--- src/rtl/insn_loader.sv ---
// Streams a program into instruction memory while holding the core in reset.
// Define INSN_LOADER_CLEAR_EN to zero-fill the whole memory before each load.
module insn_loader #(
  parameter int DEPTH  = 1024,
  parameter int ADDR_W = 10
) (
  input  logic              clk,
  input  logic              reset,
  input  logic              start,
  input  logic              in_valid,
  input  logic [31:0]       in_data,
  input  logic              in_last,
  output logic              in_ready,
  output logic              mem_we,
  output logic [ADDR_W-1:0] mem_addr,
  output logic [31:0]       mem_wdata,
  output logic              core_hold,
  output logic              done,
  output logic [ADDR_W:0]   word_count,
  output logic              error
);

  typedef enum logic [1:0] {
    S_IDLE,
    S_CLEAR,
    S_LOAD,
    S_FINISH
  } state_t;

  localparam logic [ADDR_W-1:0] LAST_ADDR = ADDR_W'(DEPTH - 1);

  state_t            state;
  logic [ADDR_W-1:0] load_addr;
  logic              accept;

  // in_ready is registered and high exactly while in LOAD.
  assign accept = in_valid && in_ready;

  always_ff @(posedge clk) begin
    if (reset) begin
      state      <= S_IDLE;
      load_addr  <= '0;
      in_ready   <= 1'b0;
      mem_we     <= 1'b0;
      mem_addr   <= '0;
      mem_wdata  <= '0;
      core_hold  <= 1'b0;
      done       <= 1'b0;
      word_count <= '0;
      error      <= 1'b0;
    end else begin
      // NOTE: non-blocking defaults make mem_we/done single-cycle pulses; a
      // later assignment in the same block overrides them for this edge.
      mem_we <= 1'b0;
      done   <= 1'b0;

      unique case (state)
        S_IDLE: begin
          if (start) begin
            word_count <= '0;
            error      <= 1'b0;
            load_addr  <= '0;
            core_hold  <= 1'b1;
`ifdef INSN_LOADER_CLEAR_EN
            state      <= S_CLEAR;
            mem_we     <= 1'b1;
            mem_addr   <= '0;
            mem_wdata  <= '0;
`else
            state      <= S_LOAD;
            in_ready   <= 1'b1;
`endif
          end
        end

        // mem_addr doubles as the clear pointer; the write to LAST_ADDR is
        // on the bus during the final CLEAR cycle.
        S_CLEAR: begin
          if (mem_addr == LAST_ADDR) begin
            state    <= S_LOAD;
            in_ready <= 1'b1;
          end else begin
            mem_we    <= 1'b1;
            mem_addr  <= mem_addr + 1'b1;
            mem_wdata <= '0;
          end
        end

        S_LOAD: begin
          if (accept) begin
            mem_we     <= 1'b1;
            mem_addr   <= load_addr;
            mem_wdata  <= in_data;
            load_addr  <= load_addr + 1'b1;
            word_count <= word_count + 1'b1;
            // Stopping at the top address prevents a wrap-around overwrite.
            if (in_last || (load_addr == LAST_ADDR)) begin
              state    <= S_FINISH;
              in_ready <= 1'b0;
              done     <= 1'b1;
              error    <= !in_last;
            end
          end
        end

        S_FINISH: begin
          state     <= S_IDLE;
          core_hold <= 1'b0;
        end

        default: state <= S_IDLE;
      endcase
    end
  end

endmodule

--- config.mk ---
export PLATFORM = ihp-sg13g2
export DESIGN_NAME = insn_loader
export DESIGN_NICKNAME = d
export VERILOG_FILES = /design/src/rtl/insn_loader.sv
export SDC_FILE = /design/constraint.sdc
export NUM_CORES = 1
export LEC_CHECK = 0
export BUFFER_PORTS_ARGS = -buffer_cell sg13g2_buf_2
export CORE_MARGIN = 24
export CORE_UTILIZATION = 30
export CTS_CLUSTER_SIZE = 5
export DETAILED_ROUTE_END_ITERATION = 8
export HOLD_SLACK_MARGIN = 0.1
export PLACE_DENSITY = 0.59
export SYNTH_ARGS = -nofsm -noshare
export SYNTH_HDL_FRONTEND = slang
export SYNTH_SLANG_ARGS = --single-unit
--- constraint.sdc ---
create_clock -name clk -period 1.5 [get_ports clk]
set_input_delay 0.3 -clock clk [delete_from_list [all_inputs] [get_ports clk]]
set_output_delay 0.3 -clock clk [all_outputs]
set_load 0.02 [all_outputs]
==> flow_metrics.tcl, run 1 <==
set metrics [dict create \
    violations "fanout limit" \
    rsz0062_at_grt "false" \
    status "complete, but fails checks" \
    cts_tree "done" \
    die_y_um 191 \
    fp.dieW_um 191 \
    instances_no_fill 550 \
    worstPathArrival_ps 1520 \
    metal3_usage_pct 8.15 \
    nFillCells 1252 \
    core-area_um2 19900 \
    muxShareOfSynthArea_pct 0.298 \
    overflow 0 \
    clock_latency_ps 290 \
    intPower_mw 4.25 \
    wire_per_inst_um 23.7 \
    pwr-share-clk_pct 45.1 \
    cts_setup_buffers 0 \
    tns_ps 0 \
    crit_type "reg2reg" \
    row_count 37 \
    dr.pass1.iters 4 \
    p_comb_share_pct 4.0 \
    power_density_nw_per_um2 607 \
    dp_cells 523 \
    portBuffers 94 \
    syn2layout_area_growth_pct 36.7 \
    ctsLongestPathBuffers 2 \
    tightest_slew_ps 281 \
    use_metal4_pct 0 \
    synth-compound-area-share_pct 13.7 \
    yosysWarnings 1 \
    start_util_pct 30.6 \
    max-cap-violations 0 \
    post-place-ws_ps 94.1 \
    drv_fanout 1 \
    p_seq_share_pct 50.9 \
    ys_types 32 \
    endpoint_kind "flop" \
    grt_pass1_vias 3016 \
    multiInputGateArea_um2 2420 \
    syn_inst 343 \
    route.antenna.remaining_nets 0 \
    switching_share_pct 15.9 \
    top_usage_layer "Metal2" \
    switchingPower_mw 0.805 \
    worst_clock_skew_ps 9.33 \
    antenna_cells 0 \
    remaining_drc_errors 0 \
    clock_sinks 70 \
    grt_use_total_pct 4.96 \
    grt_pass1_wl_um 20100 \
    cp.required_ps 1670 \
    syn_area_per_cell_um2 17.8 \
    fin_hold_ws_ps 184 \
    fin_crit_sh_pct 89.8 \
    cts_made_buffers 17 \
    ys_seq_elements 70 \
    critPathLaunchType "flop" \
    seq_area_um2 3430 \
    relSlewSlack_pct 88.8 \
    synthSimpleGateAreaFrac_pct 21.3 \
    vias 2833 \
    fmax_mhz 742 \
    syn-cell-area_um2 6100 \
    antenna_found_initial 0 \
    htreeDepth 4 \
    gp_congestion 0.531 \
    critPathMaxFanout 8 \
    tap_cells 0 \
    grt_max_degree 17 \
    slew_viol_final 0 \
    cellLeakagePower_nw 768 \
    fin_crit_ps 1350 \
    grt_use_metal2_pct 12.1 \
    setup-violations-final 0 \
    setup_slack_ps 153 \
    via_per_inst 5.15 \
    synth_xor_area_share_pct 4.28 \
    cts_resized 0 \
    final_core_util_pct 41.8 \
    die_area_um2 36300 \
    synth_comb_area_leader "simple AND/OR/NAND/NOR gates" \
    yosysSeqAreaShare_pct 56.2 \
    finalHoldViolations 0 \
    drt_wl_total_um 13000 \
    ir_drop_v 0.00981 \
    clkTransAtPathRegs_ps 30 \
    hold_buffers 0 \
    cts-root-buf "buf_8" \
    hold_class "in2reg" \
    placed_area_um2 7520 \
    ios 95 \
    power.total_mw 5.06 \
    first_iter_violations 89 \
    num-nets-final 579 \
    drive_gt1_share_pct 22.4 \
    hpwlAfterDp_um 10500 \
    postLayoutCellArea_um2 8340 \
]
==> power groups by stage <==
| stage | Sequential (mW) | Combinational (mW) | Clock [mW] |
|---|---|---|---|
| after floorplan | 2.61 | 0.106 | 0 |
| after global routing | 2.58 | 0.227 | 2.41 |
| after global placement | 2.60 | 0.200 | 0 |
| after CTS | 2.57 | 0.202 | 2.34 |
| final | 2.57 | 0.203 | 2.28 |
| after detailed placement | 2.60 | 0.201 | 0 |
==> state kept, by name, indices dropped and copies added (netlist names), 2 cells and up <==
| register | count |
|---|---|
| mem_wdata | 32 |
| word_count | 11 |
| load_addr | 10 |
| mem_addr | 10 |
| state | 2 |
==> path summary, 6_finish.rpt <==
path | from | slack (ps) | end | depth (start not counted)
worst max-delay path | mem_addr[2]$_SDFFE_PP0P_ | 150 | mem_wdata[24]$_SDFFE_PP0P_ | 6
worst min-delay path | reset | 180 | mem_addr[7]$_SDFFE_PP0P_ | 2
worst max register to register | mem_addr[2]$_SDFFE_PP0P_ | 150 | mem_wdata[24]$_SDFFE_PP0P_ | 6
worst min register to register | error$_SDFFE_PP0P_ | 300 | error$_SDFFE_PP0P_ | 2
==> cells in the mapped netlist <==
cell type	number	share of area [%]
buf_8	3	1.2
nand2b_1	5	0.74
nand4_1	9	1.6
a21oi_2	1	0.24
and3_1	2	0.42
mux2_1	1	0.30
buf_4	1	0.24
xor2_1	7	1.7
xnor2_1	11	2.6
nor2b_2	1	0.21
o21ai_1	22	3.3
inv_1	13	1.2
nor4_1	4	0.71
nand3_1	18	2.7
buf_2	1	0.15
nor2_1	35	4.2
nand2_2	2	0.36
or2_2	2	0.36
tiehi	1	0.12
nand2_1	12	1.4
or2_1	1	0.15
or3_2	1	0.24
nor2b_1	1	0.15
a21o_1	33	6.9
or3_1	1	0.21
a21oi_1	17	2.5
a221oi_1	2	0.48
nor3_1	12	1.8
a22oi_1	2	0.36
buf_1	11	1.3
dfrbpq_1	70	56
and2_1	41	6.1
==> layout make-up <==
| class | count | share of cell area [%] |
|---|---|---|
| Inverter | 13 | 0.849 |
| Sequential cell | 70 | 41.1 |
| Clock buffer | 17 | 8.99 |
| Tie cell | 70 | 6.09 |
| Clock inverter | 10 | 0.653 |
| Timing Repair Buffer | 127 | 13.3 |
| Multi-Input combinational cell | 243 | 29.0 |
==> placed cells by master, fill, tap and decap left out, drive strengths merged, types with 3 or more instances in the layout <==
cell type  count
buf          144
dfrbpq        70
tiehi         70
and2          41
nor2          35
a21o          33
inv           23
o21ai         22
nand3         18
a21oi         18
nand2         14
nor3          12
xnor2         11
nand4          9
xor2           7
nand2b         5
nor4           4
or2            3
==> cell families (layout without fill, tap and decap cells) <==
family,count (synthesis),count (layout)
simple gates,147,147
xor+xnor,18,18
buf+inv,29,167
compound gates,77,77
other cells,1,70
mux,1,1
flops,70,70
==> worst max-delay path, stage by stage (launching register included) <==
cell      delay (ps)
dfrbpq_1         220
nand4_1          170
or3_2            250
a221oi_1         170
buf_4            160
buf_2            130
a21o_1           130
==> per-layer routing <==
layer   share of wire (%)  routed length, um
Metal4               0.23                 30
Metal3                 45               5830
Metal5                  0                  0
Metal2                 55               7160
Note: power is estimated with default switching activity, not from simulation.
==> inputs of run 2 (changes only) <==
--- a/config.mk
+++ b/config.mk
@@ -8,6 +8,7 @@
 export BUFFER_PORTS_ARGS = -buffer_cell sg13g2_buf_2
 export CORE_MARGIN = 24
 export CORE_UTILIZATION = 30
+export CTS_BUF_LIST = sg13g2_buf_16
 export CTS_CLUSTER_SIZE = 5
 export DETAILED_ROUTE_END_ITERATION = 8
 export HOLD_SLACK_MARGIN = 0.1
==> run 2 against run 1 <==
  * The run still ends with fanout limit unresolved
  * Core utilization is 0.11 points higher
  * Critical path depth stayed put
  * Clock power is 2% higher
  * Sequential share of layout area is 0.11 points lower
  * Worst setup slack worse by 0.66 ps
  * Die area stayed put
  * Highest routed layer unchanged
  * Cell area is 0.26% higher
  * Worst hold slack better by 80 ps
  * Combinational power hardly changed
  * Cell count stayed put
  * Clock-buffer cell count stayed put
  * Largest power group unchanged
  * Critical path type unchanged
  * Sequential cell count stayed put
==> flow_metrics.tcl, run 2 (same netlist as run 1, synthesis figures left out) <==
set metrics [dict create \
    reg_top3 "mem_wdata: 32 flops, word_count: 11 flops" \
    nFillCells 1247 \
    hold_class "in2reg" \
    largest_reg_flops 32 \
    cp.required_ps 1590 \
    row_count 37 \
    grt_pass1_wl_um 20100 \
    overflow 0 \
    dp_cells 523 \
    tightest_slew_ps 280 \
    ir_drop_v 0.00795 \
    intPower_mw 4.29 \
    ios 95 \
    crit_chain "nand4_1 > or3_2 > a221oi_1 > buf_4 > buf_2 > a21o_1" \
    max-cap-violations 0 \
    clock_sinks 70 \
    fp.dieW_um 191 \
    tap_cells 0 \
    wire_per_inst_um 23.7 \
    max_stage_delay_ps 250 \
    portBuffers 94 \
    grt_max_degree 17 \
    instances_no_fill 550 \
    start_util_pct 30.6 \
    setup-violations-final 0 \
    fin_crit_sh_pct 89.8 \
    syn2layout_area_growth_pct 37.1 \
    first_iter_violations 80 \
    worst_clock_skew_ps 9.99 \
    rsz0062_at_grt "false" \
    fin_hold_ws_ps 264 \
    final_cell_mix "97 x buf_2, 70 x dfrbpq_1, 70 x tiehi" \
    route.antenna.remaining_nets 0 \
    cellLeakagePower_nw 768 \
    drt_wl_total_um 13000 \
    cts_made_buffers 17 \
    finalHoldViolations 0 \
    critPathMaxFanout 8 \
    cts-root-buf "buf_16" \
    vias 2835 \
    p_comb_share_pct 4.0 \
    via_per_inst 5.15 \
    dr.pass1.iters 4 \
    setup_slack_ps 152 \
    drive_gt1_share_pct 22.4 \
    slew_viol_final 0 \
    cts_tree "done" \
    violations "fanout limit" \
    clkTransAtPathRegs_ps 20 \
    hold_path_depth 2 \
    fmax_mhz 742 \
    clock_latency_ps 210 \
    tns_ps 0 \
    antenna_cells 0 \
    fin_crit_ps 1350 \
    die_y_um 191 \
    antenna_found_initial 0 \
    pwr-share-clk_pct 45.5 \
    htreeDepth 4 \
    remaining_drc_errors 0 \
    p_seq_share_pct 50.5 \
    hpwlAfterDp_um 10500 \
    switchingPower_mw 0.805 \
    drv_fanout 1 \
    power_density_nw_per_um2 610 \
    reg2reg_depth 6 \
    final_common_cell "buf_2" \
    grt_pass1_vias 3019 \
    die_area_um2 36300 \
    post-place-ws_ps 94.1 \
    worstPathArrival_ps 1440 \
    switching_share_pct 15.8 \
    slowest_stage "or3_2" \
    num-nets-final 579 \
    grt_use_total_pct 4.96 \
    relSlewSlack_pct 88.8 \
    power.total_mw 5.10 \
    core-area_um2 19900 \
    crit_type "reg2reg" \
    gp_congestion 0.531 \
    status "complete, but fails checks" \
    ctsLongestPathBuffers 2 \
    endpoint_kind "flop" \
    critPathLaunchType "flop" \
    regMostFlops "mem_wdata" \
]
run 2: cell count changes in the layout (fill, tap and decap cells not counted):
cell	before	now
buf_8	1	0
buf_16	16	17
run 2: metrics by stage:
stage / util (%) / area [um2]
floorplan: - / 6600
global placement: 37.7 / 7520
detailed placement: 37.7 / 7520
CTS: 41.9 / 8350
global route: 41.9 / 8360
finish: 41.9 / 8360
run 2: worst paths after layout:
| check | from | to | slack, ps |
|---|---|---|---|
| max | mem_addr[2]$_SDFFE_PP0P_ | mem_wdata[24]$_SDFFE_PP0P_ | 150 |
| max reg2reg | mem_addr[2]$_SDFFE_PP0P_ | mem_wdata[24]$_SDFFE_PP0P_ | 150 |
| min | reset | mem_addr[7]$_SDFFE_PP0P_ | 260 |
| min reg2reg | error$_SDFFE_PP0P_ | error$_SDFFE_PP0P_ | 300 |
run 2: critical path, delay by kind of cell (launching register included):
| family | cells | cell delay, ps |
|---|---|---|
| compound gates | 2 | 300 |
| simple gates | 2 | 420 |
| flops | 1 | 220 |
| buf+inv | 2 | 290 |
run 2: layer usage:
metal	wire length [um]	global-route usage (%)	part of all wire [%]	up-vias
Metal4	32	0	0.25	0
Metal3	5830	8.12	45	14
Metal1	-	-	-	1560
Metal2	7150	12.2	55	1261
Metal5	0	0	0	-
run 2: final cells by class:
type | instances | area (um2) | area share (%)
Clock buffer | 17 | 771 | 9.23
Clock inverter | 10 | 54.4 | 0.651
Inverter | 13 | 70.8 | 0.847
Multi-Input combinational cell | 243 | 2420 | 29.0
Sequential cell | 70 | 3430 | 41.0
Tie cell | 70 | 508 | 6.08
Timing Repair Buffer | 127 | 1100 | 13.2
run 2: power groups by stage:
stage / combinational, mW / clock (mW) / sequential (mW)
final: 0.203 / 2.32 / 2.58
after global routing: 0.227 / 2.45 / 2.58
after CTS: 0.202 / 2.37 / 2.58
after detailed placement: 0.201 / 0 / 2.60
after global placement: 0.200 / 0 / 2.60
after floorplan: 0.106 / 0 / 2.61
run 2: what timing repair did:
| item | in CTS | in global routing |
|---|---|---|
| endpoints found under the setup margin | 0 | 16 |
| setup buffers | 0 | 0 |
| hold buffers | 0 | 0 |
| gates resized for setup | 0 | 4 |
